### config.mk
export PLATFORM = asap7
export DESIGN_NAME = timer_status
export DESIGN_NICKNAME = d
export VERILOG_FILES = /design/src/rtl/timer_pkg.sv /design/src/rtl/timer_status_wrap_detect.sv /design/src/rtl/timer_status.sv
export SDC_FILE = /design/constraint.sdc
export NUM_CORES = 1
export LEC_CHECK = 0
export ABC_AREA = 0
export BUFFER_PORTS_ARGS = -buffer_cell BUFx4_ASAP7_75t_R
export CAP_MARGIN = 10
export CORE_AREA = 2.5 2.5 6.6 6.8
export CORNER = TC
export CTS_CLUSTER_DIAMETER = 5
export DETAILED_ROUTE_END_ITERATION = 10
export DIE_AREA = 0 0 9.1 9.3
export GPL_ROUTABILITY_DRIVEN = 0
export MAX_ROUTING_LAYER = M5
export PLACE_DENSITY = 0.75
export SLEW_MARGIN = 20
export SYNTH_ARGS = -nofsm -noshare
export SYNTH_HDL_FRONTEND = slang
export SYNTH_SLANG_ARGS = --single-unit
### constraint.sdc
# times in ps, capacitances in fF
create_clock -name pclk -period 160 [get_ports pclk]
set_input_delay 8 -clock pclk [delete_from_list [all_inputs] [get_ports pclk]]
set_output_delay 8 -clock pclk [all_outputs]
set_load 1 [all_outputs]
### src/rtl/timer_pkg.sv
// Shared timer constants: TCR/TSR bit positions and counter wrap values.
// Used by the counter block and by the status logic.
package timer_pkg;

    localparam int unsigned TCR_LOAD = 7;
    localparam int unsigned TCR_EN   = 4;
    localparam int unsigned TCR_DIR  = 3;

    localparam int unsigned TSR_OVF    = 0;
    localparam int unsigned TSR_UDF    = 1;
    localparam int unsigned TSR_OVF_OR = 2;
    localparam int unsigned TSR_UDF_OR = 3;

    localparam logic [7:0] CNT_MAX = 8'hFF;
    localparam logic [7:0] CNT_MIN = 8'h00;

    typedef struct packed {
        logic ovf;
        logic udf;
    } wrap_evt_t;

endpackage

### src/rtl/timer_status_wrap_detect.sv
// Wrap comparator: flags FF->00 (up) and 00->FF (down) transitions,
// masked while a load is in progress or was in the previous cycle.
module wrap_detect
    import timer_pkg::*;
(
    input  logic [7:0] counter_signal,
    input  logic [7:0] last_counter,
    input  logic       dir,
    input  logic       load,
    input  logic       load_d,
    output logic       ovf_evt,
    output logic       udf_evt
);

    logic no_load;

    assign no_load = !load && !load_d;

    assign ovf_evt = no_load && !dir
                  && (last_counter == CNT_MAX)
                  && (counter_signal == CNT_MIN);

    assign udf_evt = no_load && dir
                  && (last_counter == CNT_MIN)
                  && (counter_signal == CNT_MAX);

endmodule

### src/rtl/timer_status.sv
// Timer status: sticky overflow/underflow flags with overrun bits
// and level interrupts gated by the enables.
module timer_status
    import timer_pkg::*;
(
    input  logic       pclk,
    input  logic       preset_n,
    input  logic [7:0] counter_signal,
    input  logic [7:0] last_counter,
    input  logic [7:0] TCR,
    input  logic       ovf_clr,
    input  logic       udf_clr,
    input  logic       ovf_ie,
    input  logic       udf_ie,
    output logic [3:0] TSR,
    output logic       tmr_ovf_irq,
    output logic       tmr_udf_irq
);

    logic      load_d;
    wrap_evt_t evt;
    logic      unused_tcr;

    // Enable is irrelevant here: a wrap can only be seen while counting.
    assign unused_tcr = ^{TCR[6:4], TCR[2:0]};

    wrap_detect u_wrap (
        .counter_signal (counter_signal),
        .last_counter   (last_counter),
        .dir            (TCR[TCR_DIR]),
        .load           (TCR[TCR_LOAD]),
        .load_d         (load_d),
        .ovf_evt        (evt.ovf),
        .udf_evt        (evt.udf)
    );

    always_ff @(posedge pclk or posedge preset_n) begin
        if (preset_n) begin
            load_d <= 1'b0;
            TSR    <= 4'h0;
        end else begin
            load_d <= TCR[TCR_LOAD];

            if (evt.ovf)
                TSR[TSR_OVF] <= 1'b1;
            else if (ovf_clr)
                TSR[TSR_OVF] <= 1'b0;

            // A coinciding clear wins for overrun; set wins for the flag.
            if (evt.ovf && TSR[TSR_OVF] && !ovf_clr)
                TSR[TSR_OVF_OR] <= 1'b1;
            else if (ovf_clr)
                TSR[TSR_OVF_OR] <= 1'b0;

            if (evt.udf)
                TSR[TSR_UDF] <= 1'b1;
            else if (udf_clr)
                TSR[TSR_UDF] <= 1'b0;

            if (evt.udf && TSR[TSR_UDF] && !udf_clr)
                TSR[TSR_UDF_OR] <= 1'b1;
            else if (udf_clr)
                TSR[TSR_UDF_OR] <= 1'b0;
        end
    end

    assign tmr_ovf_irq = TSR[TSR_OVF] & ovf_ie;
    assign tmr_udf_irq = TSR[TSR_UDF] & udf_ie;

endmodule

==> results.md, run 1 <==
- The count of final hold-check violations came to 0.
- Leaving out fill and tap cells, the most frequent cell in the layout is BUFx4.
- The initial DRC count is 3.
- The longest clock path from root to sink contains 2 buffers.
- The run finished, with violations left.
- The average via count per standard cell is 4.57.
- The shortest period the worst path allows is 173 ps.
- The vertical extent of the die is 9.30 um.
- In this run the number of H-tree levels came out at 1.
- Port buffering added 29 buffers.
- The mapped netlist covers 4.75 sq um.
- Across the VDD grid, the largest voltage drop is 2.34 mV.
- The floorplan die area is 84.6 sq um.
- The first-pass GRT wire length is 262 um.
- After clock tree synthesis, the clock-pin slew on the worst setup and hold paths is 12 ps.
- Summing all placed instances gives a cell area of 8.76 sq um.
- 36 I/O pins were placed.
- Once detail routing completed, the nets flagged for antenna violations numbered 0.
- After layout, the worst path uses 108% of the clock period.
- Once the floorplan was initialized, standard cells occupied 29.0% of the core.
- For this run, the number of Yosys warnings is 1.
- The critical register-to-register path startpoint is load_d$_DFF_PP0_.
- The overall routing resource usage is 3.35%.
- The final reports fail on negative setup slack.
- The arrival time at the worst endpoint is 192 ps.
- The worst setup path startpoint is load_d$_DFF_PP0_.
- STA puts the critical path data required time at 179 ps.
- The count of final setup violators is 3.
- The average size of a mapped cell is 0.116 sq um.
- After routing the design area is 9.62 sq um.
- For the pin with the worst max-slew slack, the measured transition is 43.5 ps.
- The power per standard cell area is 8990 nW/um^2.
- Row generation in the floorplan step produced 15 rows.
- Clock tree synthesis found a total of 5 sinks.
- Setup slack on the critical path of the routed design comes to -12.6 ps.
- The placed wire-length estimate after detailed placement is 152 um.
- For this block, wires on M2 add up to 48 um.
- Across the run, the number of max-cap violations was 0.
- The later pin in the worst-skew pair is clocked with a latency of 35 ps.
- For this run, the post-layout net count is 115.
- In the routed design, unresolved DRC markers number 0.
- The first TritonRoute pass finished after 2 iterations.
- The number of distinct library cells after synthesis is 14.
- The total via count after detailed routing is 521.
- The number of max-slew violations in the final report is 0.
- The sequential area share after synthesis is 39.9%.
- The CTS buffer count is 3.
- The kind of capture point of the worst setup path is a register.
- Clock tree synthesis selected as its root buffer the cell BUFx2.
- The number of global-route vias before repair is 577.
- The largest fanout on the critical path is 2.
- The core region is 16.4 sq um.
- After detailed routing, the average wire length per cell comes to 1.48 um.
- The fraction of layout instances using a drive strength above 1 is 58.3%.
- The class of the tightest hold or removal check is in -> async.
- The antenna diode instance count is 0.
- The worst setup path is of the reg -> reg kind.
- Wire segments on M3 add up to 53 um in the final route.
- The type of origin of the critical path is a register.
- The aggregate global routing overflow is 0.
- OpenSTA, run right after detailed placement, puts the worst setup slack at -13.7 ps.
- The synthesized instance count is 41.
- For this design the static power due to leakage is 8.70 nW.
- The maximum number of pins on one net before global-route repair is 6.
- The worst pin sits at a relative slew slack of 86.4%.
- For the final database, setup skew stands at 1.61 ps.
- Leaving out fill and tap cells, the most frequent cells in the layout are BUFx4, INVx1, BUFx2.
- In this run the horizontal extent of the chip is 9.10 um.
- Static timing analysis puts the maximum clock frequency at 5790 MHz.
- The overall routed net length is 169 um.
- Setup repair after global routing could not meet its margin everywhere.
- The highest metal layer carrying signal wires in the routed design is M5.
- The flop and latch count out of synthesis is 5.
- The clock tree from TritonCTS is done.
- The area growth from synthesis to final layout is 102%.
- Detailed routing placed a total of 42 um of wire on M4.
==> layer usage <==
layer / vias to the layer above / global-route usage, %
M7: - / -
M1: 217 / -
M4: 16 / 2.78
M3: 43 / 3.54
M2: 245 / 4.10
M5: 0 / 2.82
M6: 0 / -
==> cells in the mapped netlist, drive strengths merged <==
library cell  number  area share [%]
TIEHI              1            0.92
AO21               2             3.7
INV               15              15
OR4                4             8.9
AND5               2             4.9
AO32               2             5.5
AND2               2             3.7
NOR3               1             3.4
AND4               3             6.4
DFFASRHQN          5              40
OR3                1             1.8
NOR2               3             5.5
==> final timing paths <==
check / endpoint / slack [ps] / cells past startpoint
worst min register to register: TSR[2]$_DFFE_PP0P_ / 71 / 2
worst max register to register: TSR[2]$_DFFE_PP0P_ / -13 / 3
min in group pclk: TSR[3]$_DFFE_PP0P_ / 7 / 3
worst max-delay path: TSR[2]$_DFFE_PP0P_ / -13 / 3
worst min-delay path: TSR[0]$_DFFE_PP0P_ / 4 / 3
max in group asynchronous: TSR[1]$_DFFE_PP0P_ / 144 / 3
==> worst max-delay path, cell delays in order, from the launching register on <==
cell	delay (ps)
DFFASRHQNx1	59
AND4x1	31
AND5x1	38
AO32x2	29
==> stage by stage <==
stage	TNS, ps	utilization (%)	hold slack, ps	total power [W]	cells
floorplan	-10.3	-	-2.49	0.0000283	45
global placement	-16.9	53.4	22.2	0.0000456	104
detailed placement	-20.8	53.4	22.2	0.0000458	104
CTS	-21.6	57.8	3.65	0.0000875	113
global route	-37.4	58.7	3.65	0.0000911	114
finish	-21.2	58.7	4.22	0.0000865	114
==> power breakdown <==
group,internal [W],total (W),switching [W]
clock,0.0000250,0.0000399,0.0000149
combinational,0.0000159,0.0000242,0.00000837
sequential,0.0000221,0.0000224,0.000000212
total,0.0000630,0.0000865,0.0000235
==> cells by family after synthesis <==
logic type	share of synthesized area [%]
AND/OR/NAND/NOR	34.7
buffers and inverters	15.3
flip-flops	39.9
AO/OA/AOI/OAI	9.20
other	0.920
==> layout make-up <==
type / instances / area, sq um
clock buffers: 4 / 0.292
fillers: 100 / 6.78
inverters: 15 / 0.729
multi-input cells: 20 / 2.08
flip-flops and latches: 5 / 1.90
well taps: 30 / 0.875
tie cells: 5 / 0.219
repair buffers: 35 / 3.53
==> what timing repair did <==
item	CTS	global route
hold buffers	3	0
hold endpoints to repair	6	0
resized for setup	2	2
setup buffers	2	1
setup endpoints to repair	5	6
pin swaps	3	3
==> sequential cells by signal, summed over array words and instances (netlist names) <==
register  count
TSR           4
load_d        1
Note: power is estimated with default switching activity, not from simulation.
==> run 2, diff against run 1 <==
CELL_PAD_IN_SITES_DETAIL_PLACEMENT = 0   (was not set)
CELL_PAD_IN_SITES_GLOBAL_PLACEMENT = 1   (was not set)
CORE_AREA = not set   (was 2.5 2.5 6.6 6.8)
CORE_MARGIN = 2.5   (was not set)
CORE_UTILIZATION = 22   (was not set)
DIE_AREA = not set   (was 0 0 9.1 9.3)
PLACE_DENSITY = 0.82   (was 0.75)
==> results.md, run 2 (synthesis gave the netlist of run 1 again) <==
- The arrival time at the worst endpoint is 191 ps (was 192 ps).
- The CTS sink count was 5 (unchanged).
- The number of max-slew violations in the final report is 0 (unchanged).
- The antenna diode instance count is 0 (unchanged).
- The overall routed net length was 167 um (was 169 um).
- The cell depth of the worst flop-to-flop path came to 3 (unchanged).
- The number of buffers inserted by port buffering is 29 (unchanged).
- The flip-flop count of the largest register, all copies and words added is 4 (unchanged).
- The power per standard cell area is 9050 nW/um^2 (was 8990 nW/um^2).
- The number of cells in the design after placement was 106 (was 104).
- The H-tree depth reported by CTS came to 1 (unchanged).
- The final-stage net count is 114 (was 115).
- The remaining number of nets flagged by the antenna check after routing is 0 (unchanged).
- The required time of the critical path is 179 ps (about the same).
- The number of top-level pins was 36 (unchanged).
- The count of final setup violators is 3 (unchanged).
- The register ranked first by flip-flop count is TSR (unchanged).
- The transition time at the pin with the least slew margin was 43.3 ps (was 43.5 ps).
- The switching power of the nets came to 0.0000238 W (was 0.0000235 W).
- The normalized max-slew margin is 86.5% (was 86.4%).
- The initial core utilization came to 24.0% (was 29.0%).
- The first-pass GRT wire length came to 234 um (was 262 um).
- The type of origin of the critical path is a register (unchanged).
- The maximum clock rate came to 5820 MHz (was 5790 MHz).
- Outcome: finished, violations left (unchanged).
- The total via count after detailed routing is 495 (was 521).
- Unrepaired setup endpoints after global routing: yes (unchanged).
- The kind of capture point of the worst setup path is a register (unchanged).
- The post-route clock period utilization is 107% (was 108%).
- The later-pin clock latency in the skew report was 36 ps (was 35 ps).
- The floorplan die area is 93.1 sq um (was 84.6 sq um).
- The CTS buffer count is 3 (unchanged).
- The vertical extent of the die is 9.65 um (was 9.30 um).
- The average via count per standard cell is 4.30 (was 4.57).
- The final standard cell count with taps included and fillers excluded is 115 (was 114).
- The path type of the worst setup path is reg -> reg (unchanged).
- The shortest period the worst path allows is 172 ps (was 173 ps).
- The count of TritonRoute iterations in the first routing pass is 2 (unchanged).
- The clock-pin transition on the worst setup and hold timing paths is 13 ps (was 12 ps).
- The clock network power share is 46.4% (was 46.1%).
- The clock tree from TritonCTS is done (unchanged).
- The per-cell routed wire length is 1.45 um (was 1.48 um).
- The sequential power share is 25.7% (was 25.8%).
- The largest fanout on the critical path is 2 (unchanged).
- The cell row count is 16 (was 15).
- The part of the total power dissipated in combinational logic is 27.9% (was 28.0%).
- The setup clock skew after layout is 2.09 ps (was 1.61 ps).
- Failing checks: negative setup slack (unchanged).
- Registers with the highest flip-flop counts: TSR: 4 flops, load_d: 1 flops (unchanged).
- The final critical-path setup slack is -11.9 ps (was -12.6 ps).
- The maximum count of clock buffers along a single path is 2 (unchanged).
- The area of the placeable core is 19.8 sq um (was 16.4 sq um).
- The fraction of layout instances using a drive strength above 1 is 57.8% (was 58.3%).
- The overall routing resource usage came to 2.85% (was 3.35%).
- The clock tree root driver cell is BUFx2 (unchanged).
- The class of the tightest hold or removal check was in -> async (unchanged).
- The cell-internal power was 0.0000630 W (about the same).
- The area growth from synthesis to final layout is 102% (about the same).
- The number of global-route vias before repair is 484 (was 577).
- The total power after layout was 0.0000868 W (was 0.0000865 W).
- The register-to-register setup slack came to -12 ps (was -13 ps).
- Commonest cells after routing, fill and taps aside: BUFx4, INVx1, BUFx2 (unchanged).
- The placed wire-length estimate after detailed placement is 154 um (was 152 um).
- The initial DRC count was 1 (was 3).
- The count of final hold-check violations is 0 (unchanged).
- The die width is 9.65 um (was 9.10 um).
- The worst IR drop on VDD came to 2.19 mV (was 2.34 mV).
- The leading cell type in the layout, fill and taps excluded is BUFx4 (unchanged).
- The net switching fraction of the power is 27.4% (was 27.2%).
- The aggregate global routing overflow is 0 (unchanged).
- The cell leakage power is 8.49 nW (was 8.70 nW).
- The remaining routing DRC violations is 0 (unchanged).
- The number of max-cap violations is 0 (unchanged).
- The maximum number of pins on one net before global-route repair came to 6 (unchanged).
[run 2: timing repair]
item / in CTS / in global routing
setup buffers: 2 / 0
endpoints found under the setup margin: 5 / 5
hold buffers: 3 / 0
pin swaps: 3 / 2
resized for setup: 2 / 2
endpoints found under the hold margin: 6 / 0
[run 2: power groups by stage]
stage	Sequential (W)	Combinational, W	Clock (W)
6_report	0.0000223	0.0000242	0.0000403
5_1_grt	0.0000223	0.0000253	0.0000423
2_1_floorplan	0.0000228	0.00000552	0
4_1_cts	0.0000223	0.0000243	0.0000404
3_3_place_gp	0.0000228	0.0000228	0
3_5_place_dp	0.0000228	0.0000230	0
[run 2: path summary, 6_finish.rpt]
kind | from | endpoint
worst max-delay path | load_d$_DFF_PP0_ | TSR[2]$_DFFE_PP0P_
worst min-delay path | preset_n | TSR[2]$_DFFE_PP0P_
worst max register to register | load_d$_DFF_PP0_ | TSR[2]$_DFFE_PP0P_
worst min register to register | TSR[2]$_DFFE_PP0P_ | TSR[2]$_DFFE_PP0P_
max in group asynchronous | preset_n | TSR[3]$_DFFE_PP0P_
min in group pclk | ovf_clr | TSR[2]$_DFFE_PP0P_
[run 2: worst max-delay path, stage by stage (launching register included)]
cell and delay (ps):
DFFASRHQNx1 59, AND4x1 31, AND5x1 38, AO32x2 28
[run 2: metal layers]
| metal | global-route usage, % | wire length (um) | vias up |
|---|---|---|---|
| M4 | 1.75 | 26 | 16 |
| M6 | - | 0 | 0 |
| M3 | 3.31 | 56 | 40 |
| M7 | - | 0 | - |
| M2 | 3.30 | 50 | 224 |
| M1 | - | - | 215 |
| M5 | 2.81 | 32 | 0 |
[run 2: stage by stage]
stage	hold slack [ps]	setup TNS (ps)	utilization (%)	instance area, sq um	worst slack [ps]
5_1_grt	5.44	-30.6	48.4	9.59	-13.6
6_report	3.39	-19.0	48.4	9.59	-11.9
2_1_floorplan	-2.49	-10.3	-	4.93	-10.3
3_5_place_dp	22.4	-17.8	44.5	8.82	-12.4
3_3_place_gp	22.3	-16.7	44.5	8.82	-11.3
4_1_cts	4.29	-18.2	48.1	9.54	-11.6
[run 2: cell type report]
type                    count  area, sq um
tie cells                   5        0.219
multi-input cells          20         2.08
clock buffers               4        0.292
fillers                   122         10.2
well taps                  32        0.933
repair buffers             34         3.44
inverters                  15        0.729
flip-flops and latches      5         1.90
==> run 3, diff against run 2 <==
CORE_UTILIZATION = 23   (was 22)
SYNTH_HIERARCHICAL = 1   (was not set)
SYNTH_MINIMUM_KEEP_SIZE = 0   (was not set)
==> results.md, run 3 <==
- The type of origin of the critical path is a register (unchanged).
- The sequential area share after synthesis is 35.6% (was 39.9%).
- The largest fanout on the critical path is 2 (unchanged).
- The maximum number of pins on one net before global-route repair is 6 (unchanged).
- The remaining routing DRC violations is 0 (unchanged).
- The number of global-route vias before repair was 608 (was 484).
- The normalized max-slew margin is 85.9% (was 86.5%).
- The shortest period the worst path allows is 212 ps (was 172 ps).
- The kind of capture point of the worst setup path is a register (unchanged).
- The flip-flop count of the largest register, all copies and words added is 4 (unchanged).
- The final standard cell count with taps included and fillers excluded is 128 (was 115).
- The path type of the worst setup path is reg -> reg (unchanged).
- The total via count after detailed routing is 540 (was 495).
- The area of the placeable core came to 21.8 sq um (was 19.8 sq um).
- The total area of multi-input combinational cells is 2.58 sq um (was 2.08 sq um).
- The maximum clock rate came to 4710 MHz (was 5820 MHz).
- The sequential power share came to 24.7% (was 25.7%).
- The M2 routed wirelength after detailed routing is 63 um (was 50 um).
- The per-cell routed wire length is 1.45 um (about the same).
- The number of distinct library cells after synthesis was 15 (was 14).
- Commonest cells in the synthesized netlist: INVx1, DFFASRHQNx1, AND2x2, AND4x1, NOR2x1 (was INVx1, DFFASRHQNx1, INVx2).
- The arrival time at the worst endpoint is 230 ps (was 191 ps).
- The maximum count of clock buffers along a single path is 2 (unchanged).
- The clock tree from TritonCTS is done (unchanged).
- The antenna diode instance count is 0 (unchanged).
- The later-pin clock latency in the skew report is 36 ps (about the same).
- The M3 wire length is 66 um (was 56 um).
- The cell leakage power was 10.2 nW (was 8.49 nW).
- The initial DRC count is 2 (was 1).
- The post-route clock period utilization is 133% (was 107%).
- The die width came to 9.81 um (was 9.65 um).
- The cell family contributing the most delay on the critical path is simple AND/OR/NAND/NOR gates (unchanged).
- Commonest cells after routing, fill and taps aside: BUFx4, INVx1, BUFx2 (unchanged).
- The total number of yosys warnings is 33 (was 1).
- The main flop type after synthesis is DFFASRHQNx1 (unchanged).
- The overall routing resource usage is 3.31% (was 2.85%).
- The worst IR drop on VDD came to 2.52 mV (was 2.19 mV).
- The floorplan die area is 96.2 sq um (was 93.1 sq um).
- The final critical-path setup slack came to -52.3 ps (was -11.9 ps).
- The M4 wirelength from detailed routing is 32 um (was 26 um).
- The first-pass GRT wire length was 295 um (was 234 um).
- The critical-path cell with the highest stage delay is DFFASRHQNx1 (unchanged).
- The class of the tightest hold or removal check is in -> async (unchanged).
- The average via count per standard cell is 4.22 (was 4.30).
- The average size of a mapped cell is 0.111 sq um (was 0.116 sq um).
- The maximum single-stage delay on the critical path came to 54 ps (was 59 ps).
- The number of max-cap violations came to 0 (unchanged).
- The placed wire-length estimate after detailed placement is 173 um (was 154 um).
- The transition time at the pin with the least slew margin came to 45.1 ps (was 43.3 ps).
- The power per standard cell area is 8450 nW/um^2 (was 9050 nW/um^2).
- The leading cell type in the layout, fill and taps excluded is BUFx4 (unchanged).
- The total buffers and inverters traversed by the critical path is 2 (was 0).
- The clock tree root driver cell was BUFx2 (unchanged).
- The switching power of the nets came to 0.0000257 W (was 0.0000238 W).
- The number of cells in the design after placement came to 117 (was 106).
- The area of the mapped netlist is 5.32 sq um (was 4.75 sq um).
- The initial core utilization is 24.4% (was 24.0%).
- The fraction of layout instances using a drive strength above 1 is 59.6% (was 57.8%).
- The aggregate global routing overflow is 0 (unchanged).
- The count of final setup violators is 4 (was 3).
- The setup TNS came to -186 ps (was -19.0 ps).
- The required time of the critical path is 178 ps (was 179 ps).
- The overall routed net length is 186 um (was 167 um).
- Registers with the highest flip-flop counts: TSR: 4 flops, load_d: 1 flops (unchanged).
- The count of final hold-check violations came to 0 (unchanged).
- The count of TritonRoute iterations in the first routing pass is 2 (unchanged).
- The area growth from synthesis to final layout is 100% (was 102%).
- The vertical extent of the die came to 9.81 um (was 9.65 um).
- The setup clock skew after layout is 1.88 ps (was 2.09 ps).
- The net switching fraction of the power was 28.5% (was 27.4%).
- The cell taking the most area after synthesis is DFFASRHQNx1 (unchanged).
- The clock-pin transition on the worst setup and hold timing paths is 13 ps (about the same).
- The number of max-slew violations in the final report was 0 (unchanged).
- The remaining number of nets flagged by the antenna check after routing was 0 (unchanged).
- The flip-flop and latch area came to 1.90 sq um (unchanged).
- Failing checks: negative setup slack (unchanged).
- Cells along the critical path: INVx1, NOR2x1, AND5x1, AND4x2, INVx2, OA21x2, NOR2x2 (was AND4x1, AND5x1, AO32x2).
- The layout filler cell count is 146 (was 122).
- The final-stage net count is 125 (was 114).
- The most frequent cell after synthesis is INVx1 (unchanged).
- The top routing layer in use was M5 (unchanged).
- The number of buffers inserted by port buffering is 29 (unchanged).
- The area share of the leading cell type in the synthesized netlist is 35.6% (was 39.9%).
- The number of top-level pins is 36 (unchanged).
- The fraction of synthesis flops using an asynchronous set or reset pin is 100% (unchanged).
- The register ranked first by flip-flop count was TSR (unchanged).
- The clock network power share is 45.0% (was 46.4%).
- Outcome: finished, violations left (unchanged).
- The cell row count came to 17 (was 16).
- The CTS buffer count is 3 (unchanged).
- Top cells by area in the synthesized netlist: DFFASRHQNx1, INVx1, AND4x1 (unchanged).
- The H-tree depth reported by CTS is 1 (unchanged).
- The synthesized instance count was 48 (was 41).
- The cell-internal power is 0.0000644 W (was 0.0000630 W).
- The flop and latch count out of synthesis is 5 (unchanged).
- The part of the total power dissipated in combinational logic is 30.3% (was 27.9%).
- The CTS sink count is 5 (unchanged).
- Unrepaired setup endpoints after global routing: yes (unchanged).
## run 3: final timing paths
path	startpoint	to	slack, ps	cells after the start
max in group asynchronous	preset_n	TSR[0]$_DFFE_PP0P_	143	3
worst min register to register	TSR[2]$_DFFE_PP0P_	TSR[2]$_DFFE_PP0P_	72	2
min in group pclk	udf_clr	TSR[1]$_DFFE_PP0P_	6	3
worst max register to register	load_d$_DFF_PP0_	TSR[3]$_DFFE_PP0P_	-52	7
worst min-delay path	preset_n	TSR[2]$_DFFE_PP0P_	4	3
worst max-delay path	load_d$_DFF_PP0_	TSR[3]$_DFFE_PP0P_	-52	7
## run 3: cells by family after synthesis
group / count (synthesis) / share of synthesized area, %
other: 1 / 0.822
AND/OR/NAND/NOR: 19 / 38.1
flip-flops: 5 / 35.6
buffers and inverters: 19 / 17.3
AO/OA/AOI/OAI: 4 / 8.22
## run 3: area by class of cell
class                      instances  share of cell area, %
inverter                          19                   8.62
tap                               34                   9.30
multi-input combinational         23                   24.2
timing repair buffer              38                   35.3
tie                                5                   2.05
sequential                         5                   17.8
clock buffer                       4                   2.74
## run 3: power groups by stage
stage | combinational, W | sequential (W) | clock (W)
5_1_grt | 0.0000287 | 0.0000222 | 0.0000434
6_report | 0.0000273 | 0.0000222 | 0.0000405
4_1_cts | 0.0000274 | 0.0000222 | 0.0000412
2_1_floorplan | 0.00000642 | 0.0000227 | 0
3_5_place_dp | 0.0000252 | 0.0000227 | 0
3_3_place_gp | 0.0000248 | 0.0000227 | 0
## run 3: worst register-to-register path, stage by stage (launching register included)
cell         delay [ps]
DFFASRHQNx1          54
INVx1                11
NOR2x1               12
AND5x1               38
AND4x2               35
INVx2                 8
OA21x2               26
NOR2x2                9
## run 3: through the flow
stage	total power (W)	hold slack, ps	utilization (%)	area, sq um	setup slack (ps)
after floorplan	0.0000291	-2.49	-	5.50	-47.1
after global placement	0.0000475	22.3	44.1	9.62	-49.0
after detailed placement	0.0000479	22.1	44.1	9.62	-52.7
after CTS	0.0000909	3.22	48.6	10.6	-52.6
after global routing	0.0000943	3.91	48.9	10.7	-60.9
final	0.0000901	4.06	48.9	10.7	-52.3
## run 3: what timing repair did
| action | CTS | global route |
|---|---|---|
| gates resized for setup | 4 | 2 |
| endpoints found under the setup margin | 6 | 6 |
| pin swaps | 4 | 2 |
| hold buffers | 5 | 0 |
| setup buffers | 2 | 0 |
| gates cloned | 0 | 0 |
| hold endpoints to repair | 10 | 0 |
## run 3: layer usage
layer  up-vias  track usage (%)
M4          18             2.77
M7           -                -
M5           0             2.18
M6           0                -
M3          39             4.04
M1         234                -
M2         249             3.91
